$ cat src/rtl/qos_pkg.sv
// qos_pkg: definitions shared by the QoS arbiter and the grant-side responder.
//   NUM_VC      - number of virtual channels
//   vc_e        - VC index encodings VC0..VC3
//   arb_mode_e  - arbiter mode encodings (shared with the arbiter)
//   is_onehot() - true when exactly one bit of a grant vector is set
package qos_pkg;

  localparam int NUM_VC = 4;

  typedef enum logic [1:0] {
    VC0 = 2'd0,
    VC1 = 2'd1,
    VC2 = 2'd2,
    VC3 = 2'd3
  } vc_e;

  typedef enum logic [1:0] {
    RR   = 2'b00,
    OFF  = 2'b01,
    WRR  = 2'b10,
    OFF2 = 2'b11
  } arb_mode_e;

  // v & (v-1) clears the lowest set bit; a one-hot vector becomes zero.
  function automatic logic is_onehot(input logic [NUM_VC-1:0] v);
    return (v != '0) && ((v & (v - NUM_VC'(1))) == '0);
  endfunction

endpackage

$ cat src/rtl/qos_vc_fifo.sv
// qos_vc_fifo: single virtual-channel FIFO with an occupancy count.
// A push is accepted when the FIFO is not full, or when a pop happens in
// the same cycle (the freed slot is reused). A refused push raises drop.
// Ports:
//   clk, reset_L      clock, async active-low reset
//   push, push_data   write request and data (already qualified by enable/VC)
//   pop               read request (already qualified by grant decode)
//   rd_data           entry at the read pointer (valid while count > 0)
//   count             occupancy 0..DEPTH
//   drop              push refused this cycle (combinational)
module qos_vc_fifo #(
  parameter int DATA_W = 8,
  parameter int DEPTH  = 4,
  localparam int AW    = $clog2(DEPTH),
  localparam int CW    = AW + 1
) (
  input  logic              clk,
  input  logic              reset_L,
  input  logic              push,
  input  logic [DATA_W-1:0] push_data,
  input  logic              pop,
  output logic [DATA_W-1:0] rd_data,
  output logic [CW-1:0]     count,
  output logic              drop
);

  logic [DATA_W-1:0] mem [DEPTH];
  logic [AW-1:0]     wr_ptr;
  logic [AW-1:0]     rd_ptr;
  logic              empty;
  logic              full;
  logic              pop_ok;
  logic              push_ok;

  assign empty   = (count == '0);
  assign full    = (count == CW'(DEPTH));
  assign pop_ok  = pop & ~empty;
  assign push_ok = push & (~full | pop_ok);
  assign drop    = push & ~push_ok;
  assign rd_data = mem[rd_ptr];

  always_ff @(posedge clk or negedge reset_L) begin
    if (!reset_L) begin
      wr_ptr <= '0;
      rd_ptr <= '0;
      count  <= '0;
    end else begin
      if (push_ok) wr_ptr <= wr_ptr + AW'(1);
      if (pop_ok)  rd_ptr <= rd_ptr + AW'(1);
      case ({push_ok, pop_ok})
        2'b10:   count <= count + CW'(1);
        2'b01:   count <= count - CW'(1);
        default: count <= count;
      endcase
    end
  end

  // Storage needs no reset: an entry is only read after it has been written.
  always_ff @(posedge clk) begin
    if (push_ok) mem[wr_ptr] <= push_data;
  end

endmodule

$ cat src/rtl/qos_vc_queue_responder.sv
// qos_vc_queue_responder: grant-side responder for the QoS arbiter.
// Buffers packets for NUM_VC virtual channels and pops the VC selected by
// the arbiter's one-hot grant onto a registered egress stream (1-cycle
// grant-to-data latency, one pop per cycle).
// Ports:
//   clk, reset_L        clock, async active-low reset
//   enb                 block enable; 0 = no push, no pop
//   push/push_vc/push_data  write request from the classifier
//   grant               one-hot grant from the arbiter
//   pop_data/pop_vc/pop_valid  registered egress; data/vc hold when not valid
//   empty, full         per-VC status, combinational from counts
//   gnt_miss            1-cycle pulse: one-hot grant to an empty VC
//   gnt_err             1-cycle pulse: multi-hot grant
//   ovf                 sticky per-VC overflow (push dropped)
//   almost_full         per-VC count >= AF_TH (only with QOS_RESP_ALMOST_FULL_EN)
// Build option: define QOS_RESP_ALMOST_FULL_EN to add the almost_full port.
module qos_vc_queue_responder
  import qos_pkg::*;
#(
  parameter int DATA_W = 8,
  parameter int DEPTH  = 4,
  parameter int AF_TH  = 3
) (
  input  logic              clk,
  input  logic              reset_L,
  input  logic              enb,
  input  logic              push,
  input  logic [1:0]        push_vc,
  input  logic [DATA_W-1:0] push_data,
  input  logic [NUM_VC-1:0] grant,
  output logic [DATA_W-1:0] pop_data,
  output logic              pop_valid,
  output logic [1:0]        pop_vc,
  output logic [NUM_VC-1:0] empty,
  output logic [NUM_VC-1:0] full,
  output logic              gnt_miss,
  output logic              gnt_err,
  output logic [NUM_VC-1:0] ovf
`ifdef QOS_RESP_ALMOST_FULL_EN
  ,
  output logic [NUM_VC-1:0] almost_full
`endif
);

  localparam int CW = $clog2(DEPTH) + 1;

  logic [DATA_W-1:0] rd_data [NUM_VC];
  logic [CW-1:0]     count   [NUM_VC];
  logic [NUM_VC-1:0] push_sel;
  logic [NUM_VC-1:0] pop_sel;
  logic [NUM_VC-1:0] drop;
  logic [1:0]        gnt_idx;
  logic              gnt_onehot;
  logic              pop_any;
  logic              miss_now;
  logic              err_now;

  assign gnt_onehot = is_onehot(grant);

  always_comb begin
    gnt_idx = VC0;
    for (int i = 0; i < NUM_VC; i++) begin
      if (grant[i]) gnt_idx = 2'(i);
    end
  end

  // Pops only on a clean one-hot grant to a non-empty VC; a push arriving in
  // the same cycle to an empty VC cannot be bypassed, so the grant misses.
  always_comb begin
    for (int i = 0; i < NUM_VC; i++) begin
      pop_sel[i]  = enb & gnt_onehot & grant[i] & ~empty[i];
      push_sel[i] = enb & push & (push_vc == 2'(i));
    end
  end

  assign pop_any  = |pop_sel;
  assign miss_now = enb & gnt_onehot & empty[gnt_idx];
  assign err_now  = enb & (grant != '0) & ~gnt_onehot;

  for (genvar g = 0; g < NUM_VC; g++) begin : g_vc
    qos_vc_fifo #(
      .DATA_W (DATA_W),
      .DEPTH  (DEPTH)
    ) u_fifo (
      .clk       (clk),
      .reset_L   (reset_L),
      .push      (push_sel[g]),
      .push_data (push_data),
      .pop       (pop_sel[g]),
      .rd_data   (rd_data[g]),
      .count     (count[g]),
      .drop      (drop[g])
    );

    assign empty[g] = (count[g] == '0);
    assign full[g]  = (count[g] == CW'(DEPTH));
`ifdef QOS_RESP_ALMOST_FULL_EN
    assign almost_full[g] = (count[g] >= CW'(AF_TH));
`endif
  end

  always_ff @(posedge clk or negedge reset_L) begin
    if (!reset_L) begin
      pop_data  <= '0;
      pop_vc    <= VC0;
      pop_valid <= 1'b0;
      gnt_miss  <= 1'b0;
      gnt_err   <= 1'b0;
      ovf       <= '0;
    end else begin
      pop_valid <= pop_any;
      gnt_miss  <= miss_now;
      gnt_err   <= err_now;
      ovf       <= ovf | drop;
      if (pop_any) begin
        pop_data <= rd_data[gnt_idx];
        pop_vc   <= gnt_idx;
      end
    end
  end

endmodule

$ cat config.mk
export PLATFORM = asap7
export DESIGN_NAME = qos_vc_queue_responder
export DESIGN_NICKNAME = d
export VERILOG_FILES = /design/src/rtl/qos_pkg.sv /design/src/rtl/qos_vc_fifo.sv /design/src/rtl/qos_vc_queue_responder.sv
export SDC_FILE = /design/constraint.sdc
export NUM_CORES = 1
export LEC_CHECK = 0
export BUFFER_PORTS_ARGS = -buffer_cell BUFx2_ASAP7_75t_R
export CORE_MARGIN = 3
export CORE_UTILIZATION = 50
export CORNER = TC
export CTS_CLUSTER_DIAMETER = 25
export CTS_CLUSTER_SIZE = 28
export DETAILED_ROUTE_END_ITERATION = 12
export HOLD_SLACK_MARGIN = 8.0
export PLACE_DENSITY = 0.68
export REMOVE_ABC_BUFFERS = 1
export SYNTH_ARGS = -nofsm -noshare
export SYNTH_HDL_FRONTEND = slang
export SYNTH_SLANG_ARGS = --single-unit
export TNS_END_PERCENT = 50
$ cat constraint.sdc
# times in ps, capacitances in fF
create_clock -name clk -period 370 [get_ports clk]
set_input_delay 0 -clock clk [delete_from_list [all_inputs] [get_ports clk]]
set_output_delay 0 -clock clk [all_outputs]
set_load 0.5 [all_outputs]
==> metrics, run 1 <==
top cell type by total area after synthesis DFFHQNx1; headroom to the max-slew limit 29.2%; largest family of logic cells by synthesized area compound AO/OA/AOI/OAI gates; setup TNS 0 ps; Arr. time, crit path 416 ps; Req. time, crit path 443 ps; worst slew pin tran 226 ps; RR Startpoint g_vc[0].u_fifo.count[0]$_DFFE_PN0P_; Sink Count 173; Worst setup EP type flop; min Tclk post-route 343 ps; Post-synth ARST share 26.0%; H-tree depth 4; grt total ovfl 0; routability cong. 0.556; adder-cell area share of the yosys netlist 0.104%; Seq/Total Area, Yosys 43.0%; fin crit share 92.6%; top cells by area, synth DFFHQNx1, DFFASRHQNx1, NAND2x1, OA21x2, OA211x2; Area Growth Syn to Fin 11.3%; layout cell share with drive strength beyond 1 37.2%; CTS tree done; DIE AREA 480 um2; final setup violation count 0; vias in the first global route 7494; simple-gate share of the synthesized area 21.7%; Max Cap Violations 0; Final Skew 7.98 ps; final hold viol count 0; CP max FO 17; PD cells 19500 nW/um2; # resized after CTS 0; I/O Buffers 42; unrepaired setup endpoints after global routing no; Top FF cell, synth DFFHQNx1; wl on M2 1040 um; Netlist cell types 37; Hold Crit Class in2async; Cell Area, Synth 127 um2; Post-CTS Setup Repair Bufs 0; setup ws final 27.4 ps; TritonCTS Buffers 17; WL per Instance 2.14 um; Vert. Die Dim 21.9 um; CTS root buf BUFx4; f_max 2920 MHz; Mapped Cells 952; #FFs+latches synth 173; grt M3 use 12.2%; first-pass GRT wire length 3960 um; Syn Area/Cell 0.133 um2; fin cells 1183; Die X 21.9 um; initial core utilization 50.9%; row cnt 58; initial DRC count 212; n_diodes 0; fin nets 1072; Clock Tree Buf Depth 2; final wirelength 2530 um; GRT Total Usage 6.33%; pre-CTS setup slack 45.7 ps; CP Class reg2reg; Residual DRC 0; vias 8425; busiest layer in global routing M2; Yosys top cell area share 29.5%; Syn. warnings 1; xor-xnor portion of the synthesized cell area 3.04%; M4 Track Usage GR 2.22%; post-DP HPWL 1670 um; largest net degree at the start of global routing 46; flop2flop setup slack 27 ps; RR Endpoint g_vc[0].u_fifo.mem[3][1]$_DFFE_PP_; Post-Place Cells 1095; CTS clk-pin slew, worst paths 19 ps; vias per std cell 7.12; Lkg Pwr 112 nW; top post-synthesis cells by count NAND2x1, DFFHQNx1, OA21x2; I/O pins 43; outcome completed; Compound-Gate Fraction of Synth Area 23.9%; core area 249 um2; clock latency of the later-clocked register in the worst-skew pair 88 ps; routed wl M3 1190 um; TritonRoute pass-1 iters 4; filler instances 1373; Reg2Reg Depth 7; top-count cell post-synth NAND2x1; Max VDD drop 5260 uV; crit start category flop; Routed Antenna Nets 0; grt M2 use 15.2%; fin. max-slew vios 0; M4 wire len 260 um
-- worst max path at each step --
stage	from	endpoint	cells after the start
floorplan	g_vc[1].u_fifo.count[0]$_DFFE_PN0P_	g_vc[1].u_fifo.mem[3][7]$_DFFE_PP_	4
global placement	g_vc[0].u_fifo.count[0]$_DFFE_PN0P_	g_vc[0].u_fifo.mem[1][1]$_DFFE_PP_	6
detailed placement	g_vc[0].u_fifo.count[0]$_DFFE_PN0P_	g_vc[0].u_fifo.mem[2][6]$_DFFE_PP_	6
CTS	g_vc[0].u_fifo.count[0]$_DFFE_PN0P_	g_vc[0].u_fifo.mem[3][1]$_DFFE_PP_	7
global route	g_vc[0].u_fifo.count[0]$_DFFE_PN0P_	g_vc[0].u_fifo.mem[3][1]$_DFFE_PP_	7
finish	g_vc[0].u_fifo.count[0]$_DFFE_PN0P_	g_vc[0].u_fifo.mem[3][1]$_DFFE_PP_	7
-- critical path, stage by stage, from the launching register on --
cell	delay [ps]
DFFASRHQNx1	90
NAND3x2	36
INVx2	12
OR5x1	68
AO211x2	56
NAND2x1	22
OA21x2	24
BUFx2	17
-- per-stage QoR --
step / hold slack, ps / total power [mW] / instance area [um2] / utilization [%]
3_5_place_dp: 49.3 / 2.18 / 130 / 52.5
3_3_place_gp: 48.2 / 2.18 / 130 / 52.5
2_1_floorplan: -21.2 / 2.02 / 123 / -
4_1_cts: 9.55 / 2.76 / 141 / 56.7
6_report: 6.54 / 2.75 / 141 / 56.7
5_1_grt: 8.14 / 2.84 / 141 / 56.7
-- layout by cell type (no fill, tap or decap), types with 2 or more instances in the layout --
| cell | synthesis | routed |
|---|---|---|
| INVx2 | 2 | 2 |
| BUFx10 | 0 | 18 |
| OR4x1 | 2 | 2 |
| AND5x1 | 2 | 2 |
| OR5x1 | 3 | 3 |
| OR2x2 | 18 | 18 |
| DFFHQNx1 | 128 | 128 |
| AO22x1 | 10 | 10 |
| OR3x1 | 27 | 27 |
| BUFx3 | 19 | 12 |
| XOR2x2 | 7 | 7 |
| AND3x1 | 17 | 17 |
| AND4x1 | 3 | 3 |
| OA33x2 | 6 | 6 |
| OAI21x1 | 5 | 5 |
| AOI211x1 | 2 | 2 |
| AO211x2 | 13 | 13 |
| AO31x2 | 2 | 2 |
| NAND2x1 | 189 | 189 |
| AO21x1 | 43 | 43 |
| NOR2x1 | 37 | 37 |
| BUFx2 | 49 | 99 |
| OAI22x1 | 2 | 2 |
| INVx3 | 0 | 3 |
| INVx6 | 0 | 3 |
| AND2x2 | 8 | 8 |
| OA21x2 | 111 | 111 |
| INVx1 | 107 | 107 |
| BUFx24 | 0 | 4 |
| OA211x2 | 67 | 67 |
| TIEHIx1 | 1 | 45 |
| XNOR2x2 | 17 | 17 |
| DFFASRHQNx1 | 45 | 45 |
-- power breakdown --
group	internal [mW]	switching [mW]	leakage (nW)
Combinational	0.587	0.423	65.9
Clock	0.341	0.221	9.63
Sequential	0.969	0.208	36.7
-- per-layer routing --
| layer | part of all wire (%) | up-vias |
|---|---|---|
| M7 | 0 | - |
| M6 | 0 | 0 |
| M5 | 1.6 | 0 |
| M4 | 10 | 45 |
| M3 | 47 | 395 |
| M2 | 41 | 4690 |
| M1 | - | 3295 |
-- final cells by class --
| class | count | area (um2) | area share (%) |
|---|---|---|---|
| clock buffers | 25 | 5.77 | 4.10 |
| clock inverters | 7 | 0.671 | 0.476 |
| inverters | 109 | 4.80 | 3.40 |
| multi-input cells | 597 | 61.7 | 43.7 |
| flip-flops and latches | 173 | 54.4 | 38.6 |
| well taps | 116 | 3.38 | 2.40 |
| tie cells | 45 | 1.97 | 1.40 |
| repair buffers | 111 | 8.34 | 5.92 |
-- cell families (layout without fill, tap and decap cells) --
group | count (synthesis) | in the layout
buf+inv | 181 | 252
compound gates | 264 | 264
other cells | 1 | 45
xor+xnor | 24 | 24
fa+ha+maj | 1 | 1
simple gates | 308 | 308
flops | 173 | 173
-- flip-flops by register name (all words and copies together), names as in the netlist --
register	flops
pop_valid	1
g_vc.u_fifo.count	12
gnt_err	1
pop_vc	2
g_vc.u_fifo.wr_ptr	8
g_vc.u_fifo.rd_ptr	8
gnt_miss	1
pop_data	8
ovf	4
g_vc.u_fifo.mem	128
-- timing repair --
item / in CTS / in global routing
hold buffers: 56 / 0
endpoints found under the hold margin: 201 / 0
setup endpoints to repair: 0 / 0
No activity file was read; power rests on OpenSTA's default activity.
==> run 2: changes to the inputs <==
--- a/config.mk
+++ b/config.mk
@@ -7,13 +7,13 @@
 export LEC_CHECK = 0
 export BUFFER_PORTS_ARGS = -buffer_cell BUFx2_ASAP7_75t_R
 export CORE_MARGIN = 3
-export CORE_UTILIZATION = 50
+export CORE_UTILIZATION = 35
 export CORNER = TC
 export CTS_CLUSTER_DIAMETER = 25
 export CTS_CLUSTER_SIZE = 28
 export DETAILED_ROUTE_END_ITERATION = 12
 export HOLD_SLACK_MARGIN = 8.0
-export PLACE_DENSITY = 0.68
+export PLACE_DENSITY = 0.52
 export REMOVE_ABC_BUFFERS = 1
 export SYNTH_ARGS = -nofsm -noshare
 export SYNTH_HDL_FRONTEND = slang
==> metrics, run 2 (synthesized netlist as in run 1, its figures left out) <==
Sink Count 173 (unchanged); initial core utilization 35.9% (-15 points); Largest regs g_vc.u_fifo.mem: 128 flops, g_vc.u_fifo.count: 12 flops; fin nets 1072 (unchanged); crit start category flop; largest net degree at the start of global routing 46 (unchanged); Area Growth Syn to Fin 10.8%; Vert. Die Dim 25.0 um (+14%); Reg area 54.4 um2 (unchanged); layout cell share with drive strength beyond 1 37.2% (unchanged); row cnt 69 (+19%); Final Skew 5.23 ps (-2.75 ps); Max VDD drop 4540 uV (-14%); Routed Antenna Nets 0 (unchanged); Tot Pwr 2.67 mW (-3.0%); Fin Hold WS 12.4 ps (+5.86 ps); Max Cap Violations 0 (unchanged); first-pass GRT wire length 4130 um (+4.2%); grt total ovfl 0 (unchanged); headroom to the max-slew limit 29.1% (-0.18 points); min Tclk post-route 342 ps (-0.312 ps); vias 8333 (-1.1%); Clock Tree Buf Depth 2 (unchanged); n_diodes 0 (unchanged); GRT Total Usage 5.34% (-0.99 points); CTS root buf BUFx4; final hold viol count 0 (unchanged); routability cong. 0.558 (+0.41%); TritonCTS Buffers 17 (unchanged); WL per Instance 2.29 um (+7.3%); f_max 2920 MHz (about the same); Worst setup EP type flop; Largest register FFs 128 (unchanged); CTS clk-pin slew, worst paths 16 ps (-3 ps); filler instances 1754 (+28%); footprint of the multi-input gates 61.7 um2 (unchanged); I/O Buffers 42 (unchanged); vias per std cell 6.92 (-2.9%); TritonRoute pass-1 iters 4 (unchanged); vias in the first global route 7378 (-1.5%); final setup violation count 0 (unchanged); CP max FO 17 (unchanged); Post-CTS Setup Repair Bufs 0 (unchanged); core area 353 um2 (+42%); H-tree depth 4 (unchanged); most common cell after layout, fill and taps aside NAND2x1; initial DRC count 103 (-51%); Req. time, crit path 443 ps (about the same); Lkg Pwr 110 nW (-2.2%); Die X 25.0 um (+14%); Residual DRC 0 (unchanged); post-DP HPWL 1820 um (+9.1%); fin. max-slew vios 0 (unchanged); PD cells 19000 nW/um2 (-2.6%); CP Class reg2reg; CTS tree done; DIE AREA 626 um2 (+30%); clock latency of the later-clocked register in the worst-skew pair 87 ps (about the same); outcome completed; Hold Crit Class in2async; I/O pins 43 (unchanged); setup TNS 0 ps (unchanged); worst slew pin tran 227 ps (+0.570 ps); fin crit share 92.5% (about the same); final wirelength 2770 um (+9.2%); most frequent cells in the layout NAND2x1, DFFHQNx1, OA21x2; Arr. time, crit path 415 ps (about the same); Top reg by flops g_vc.u_fifo.mem; unrepaired setup endpoints after global routing no
[run 2: changes by cell type in the layout (fill, tap and decap cells not counted)]
cell,delta
BUFx2,+2
BUFx4f,+6
BUFx8,-1
INVx6,-3
BUFx6f,-1
BUFx10,-1
BUFx3,+2
BUFx24,-3
INVx5,-1
[run 2: metrics by stage]
step | utilization (%) | instances | setup slack (ps) | area [um2]
floorplan | - | 924 | 21.3 | 123
global placement | 37.1 | 1118 | 45.7 | 131
detailed placement | 37.1 | 1118 | 43.9 | 131
CTS | 39.7 | 1205 | 29.4 | 140
global route | 39.7 | 1205 | 17.5 | 140
finish | 39.7 | 1205 | 27.7 | 140
[run 2: area by class of cell]
type	instances	area share, %
inverter	109	3.42
tie	45	1.40
clock inverter	3	0.156
clock buffer	29	3.56
multi-input combinational	597	43.9
timing repair buffer	111	5.91
tap	138	2.87
sequential	173	38.7
[run 2: path summary, 6_finish.rpt]
check	from	to	slack (ps)	cells past startpoint
max	g_vc[0].u_fifo.count[0]$_DFFE_PN0P_	g_vc[0].u_fifo.mem[3][1]$_DFFE_PP_	28	7
min	reset_L	ovf[1]$_DFF_PN0_	12	5
max reg2reg	g_vc[0].u_fifo.count[0]$_DFFE_PN0P_	g_vc[0].u_fifo.mem[3][1]$_DFFE_PP_	28	7
min reg2reg	ovf[3]$_DFF_PN0_	ovf[3]$_DFF_PN0_	56	1
max in group asynchronous	reset_L	g_vc[1].u_fifo.rd_ptr[1]$_DFFE_PN0P_	299	5
min in group clk	push_vc[0]	g_vc[3].u_fifo.count[1]$_DFFE_PN0P_	14	5
[run 2: what timing repair did]
action                                 4_1_cts  5_1_grt
endpoints found under the hold margin      202        0
hold buffers                                55        0
resized for setup                            0        0
[run 2: power by group]
part           leakage [nW]  switching (mW)  total [mW]  internal, mW
Clock                  7.38           0.204       0.474         0.270
Sequential             36.7           0.205        1.18         0.970
Combinational          65.7           0.431        1.02         0.587
Total                   110           0.840        2.67          1.83
[run 2: worst max-delay path: stages (launching register included)]
cell and delay (ps):
DFFASRHQNx1 90, NAND3x2 36, INVx2 11, OR5x1 69, AO211x2 56, NAND2x1 21, OA21x2 24, BUFx2 17
[run 2: routing by layer]
layer | part of all wire, % | global-route usage, % | wire, um | up-vias
M1 | - | - | - | 3295
M2 | 45 | 12.8 | 1260 | 4729
M3 | 46 | 10.1 | 1260 | 267
M4 | 6.7 | 1.86 | 186 | 42
M5 | 2.1 | 1.20 | 57 | 0
M6 | 0 | 0 | 0 | 0
M7 | 0 | 0 | 0 | -
==> run 3: changes to the inputs <==
--- a/config.mk
+++ b/config.mk
@@ -5,6 +5,7 @@
 export SDC_FILE = /design/constraint.sdc
 export NUM_CORES = 1
 export LEC_CHECK = 0
+export ABC_AREA = 1
 export BUFFER_PORTS_ARGS = -buffer_cell BUFx2_ASAP7_75t_R
 export CORE_MARGIN = 3
 export CORE_UTILIZATION = 35
@@ -12,8 +13,9 @@
 export CTS_CLUSTER_DIAMETER = 25
 export CTS_CLUSTER_SIZE = 28
 export DETAILED_ROUTE_END_ITERATION = 12
+export GPL_ROUTABILITY_DRIVEN = 0
 export HOLD_SLACK_MARGIN = 8.0
-export PLACE_DENSITY = 0.52
+export PLACE_DENSITY = 0.51
 export REMOVE_ABC_BUFFERS = 1
 export SYNTH_ARGS = -nofsm -noshare
 export SYNTH_HDL_FRONTEND = slang
==> metrics, run 3 <==
outcome finished, violations left; failing checks setup timing; Netlist cell types 27 (-27%); Final Skew 6.57 ps (+1.34 ps); CTS tree done; Max VDD drop 4670 uV (+2.8%); Reg area 54.4 um2 (unchanged); routed wl M3 1470 um (+16%); fin. max-slew vios 0 (unchanged); Clock Tree Buf Depth 2 (unchanged); CTS root buf BUFx4; Combinational Power Share 45.2% (+7.0 points); H-tree depth 4 (unchanged); Reg power frac 37.9% (-6.2 points); I/O Buffers 42 (unchanged); #FFs+latches synth 173 (unchanged); top-count cell post-synth AO21x1; Sink Count 173 (unchanged); final setup violation count 3 (+3); largest net degree at the start of global routing 67 (+46%); layout cell share with drive strength beyond 1 19.7% (-17 points); Worst setup EP type flop; Clk pwr share 17.0% (-0.8 points); TritonRoute pass-1 iters 4 (unchanged); CTS clk-pin slew, worst paths 18 ps (about the same); setup TNS -1.92 ps (-1.92 ps); top cells by area, synth DFFHQNx1, DFFASRHQNx1, AO21x1, NAND2x1, OR3x1; most common cell after layout, fill and taps aside AO21x1; n_diodes 0 (unchanged); Fin Hold WS 10.4 ps (-2.05 ps); f_max 2690 MHz (-7.8%); dpl cell area 146 um2 (+11%); initial DRC count 211 (+100%); I/O pins 43 (unchanged); Area Growth Syn to Fin 9.36%; vias 9493 (+14%); Routed Antenna Nets 0 (unchanged); headroom to the max-slew limit 27.7% (-1.3 points); row cnt 73 (+5.8%); initial core utilization 35.7% (-0.11 points); pre-CTS setup slack 33.0 ps (-10.9 ps); Largest regs g_vc.u_fifo.mem: 128 flops, g_vc.u_fifo.count: 12 flops; WL per Instance 2.21 um (-3.9%); Max Cap Violations 0 (unchanged); final hold viol count 0 (unchanged); min Tclk post-route 371 ps (+29.0 ps); Post-synth ARST share 26.0% (unchanged); clock latency of the later-clocked register in the worst-skew pair 88 ps (about the same); Largest register FFs 128 (unchanged); top post-synthesis cells by count AO21x1, NAND2x1, DFFHQNx1, OR3x1, INVx1; Int Power 1.96 mW (+7.4%); first-pass GRT wire length 4670 um (+13%); fin crit share 100% (+7.9 points); top sig layer M5; vias in the first global route 8615 (+17%); CP Class reg2reg; Yosys top cell area share 26.4% (-3.0 points); worst slew pin tran 231 ps (+4.27 ps); Syn. warnings 1 (unchanged); wl on M2 1390 um (+10%); grt total ovfl 0 (unchanged); fin area 154 um2 (+10%); unrepaired setup endpoints after global routing no; M4 wire len 163 um (-12%); Req. time, crit path 441 ps (-2 ps); PD cells 20300 nW/um2 (+6.8%); final wirelength 3050 um (+10%); Lkg Pwr 117 nW (+6.4%); setup ws final -1.33 ps (-29.0 ps); Post-CTS Setup Repair Bufs 0 (unchanged); filler instances 2067 (+18%); post-DP HPWL 2070 um (+13%); DIE AREA 680 um2 (+8.7%); Top reg by flops g_vc.u_fifo.mem; Vert. Die Dim 26.1 um (+4.2%); most frequent cells in the layout AO21x1, NAND2x1, OR3x1, DFFHQNx1, INVx1; Cell Area, Synth 141 um2 (+11%); vias per std cell 6.86 (-0.74%); Die X 26.1 um (+4.2%); CP max FO 66 (+49); footprint of the multi-input gates 75.0 um2 (+22%); fin nets 1242 (+16%); Hold Crit Class in2reg; Switching Share 37.4% (+5.9 points); Residual DRC 0 (unchanged); crit start category flop; switching power 1.17 mW (+39%); Mapped Cells 1140 (+20%); Arr. time, crit path 443 ps (+28 ps); core area 395 um2 (+12%); top cell type by total area after synthesis DFFHQNx1; TritonCTS Buffers 17 (unchanged); GRT Total Usage 5.37% (+0.033 points); Seq/Total Area, Yosys 38.5% (-4.4 points); Top FF cell, synth DFFHQNx1; Syn Area/Cell 0.124 um2 (-6.9%)
-- run 3: changes by cell type after synthesis, sizes merged, moves of 11 or more --
| cell | before | now |
|---|---|---|
| AO21 | 44 | 175 |
| AO211 | 13 | 0 |
| AOI21 | 1 | 31 |
| INV | 109 | 126 |
| NOR2 | 37 | 60 |
| OA21 | 111 | 65 |
| OA211 | 67 | 3 |
| OAI21 | 5 | 63 |
| OR2 | 18 | 0 |
| OR3 | 27 | 128 |
| XNOR2 | 17 | 3 |
| XOR2 | 7 | 18 |
-- run 3: power by group through the flow --
stage               logic (mW)  registers, mW  clock network (mW)
finish                    1.41           1.19               0.531
global route              1.50           1.21               0.554
CTS                       1.43           1.19               0.539
detailed placement        1.42           1.21                   0
global placement          1.42           1.21                   0
floorplan                 1.15           1.23                   0
-- run 3: cell type report --
cell class                 instances  area share (%)
multi-input combinational        768            48.6
sequential                       173            35.2
timing repair buffer              93            4.70
inverter                         126            3.63
clock buffer                      23            3.34
tap                              146            2.76
tie                               45            1.28
clock inverter                     9           0.510
-- run 3: worst paths after layout --
path | startpoint | endpoint | slack, ps | cells after the start
min | grant[3] | ovf[3]$_DFF_PN0_ | 10 | 7
min reg2reg | ovf[3]$_DFF_PN0_ | ovf[3]$_DFF_PN0_ | 56 | 1
min in group asynchronous | reset_L | g_vc[3].u_fifo.count[2]$_DFFE_PN0P_ | 15 | 5
max reg2reg | g_vc[2].u_fifo.count[0]$_DFFE_PN0P_ | g_vc[2].u_fifo.mem[0][5]$_DFFE_PP_ | -1 | 9
max in group asynchronous | reset_L | g_vc[1].u_fifo.wr_ptr[1]$_DFFE_PN0P_ | 298 | 5
max | g_vc[2].u_fifo.count[0]$_DFFE_PN0P_ | g_vc[2].u_fifo.mem[0][5]$_DFFE_PP_ | -1 | 9
-- run 3: cell families (layout without fill, tap and decap cells) --
kind of cell	after synthesis	after routing	synth area share, %
AND/OR/NAND/NOR	410	410	27.2
flip-flops	173	173	38.5
buffers and inverters	198	251	8.35
XOR/XNOR	21	21	2.39
AO/OA/AOI/OAI	337	337	23.6
other	1	45	0.0310
-- run 3: stage by stage --
stage	instances	utilization (%)	power, mW
floorplan	1112	-	2.39
global placement	1317	37.0	2.63
detailed placement	1317	37.0	2.63
CTS	1383	39.1	3.16
global route	1383	39.1	3.26
finish	1383	39.1	3.13
-- run 3: worst max-delay path, stage by stage, from the launching register on --
cell,delay (ps)
DFFASRHQNx1,73
NAND2x1,33
NOR2x1,24
NOR2x1,23
NAND3x2,25
NAND2x2,25
NAND2x2,14
BUFx10,33
OR3x1,52
NAND2x1,13
-- run 3: timing repair --
action	4_1_cts	5_1_grt
hold buffers	34	0
hold endpoints to repair	80	0
gates resized for setup	0	0
-- run 3: per-layer routing --
| metal | GRT usage, % | vias to the layer above |
|---|---|---|
| M7 | 0 | - |
| M5 | 0.843 | 0 |
| M2 | 13.1 | 5352 |
| M1 | - | 3847 |
| M6 | 0 | 0 |
| M4 | 1.45 | 21 |
| M3 | 10.6 | 273 |
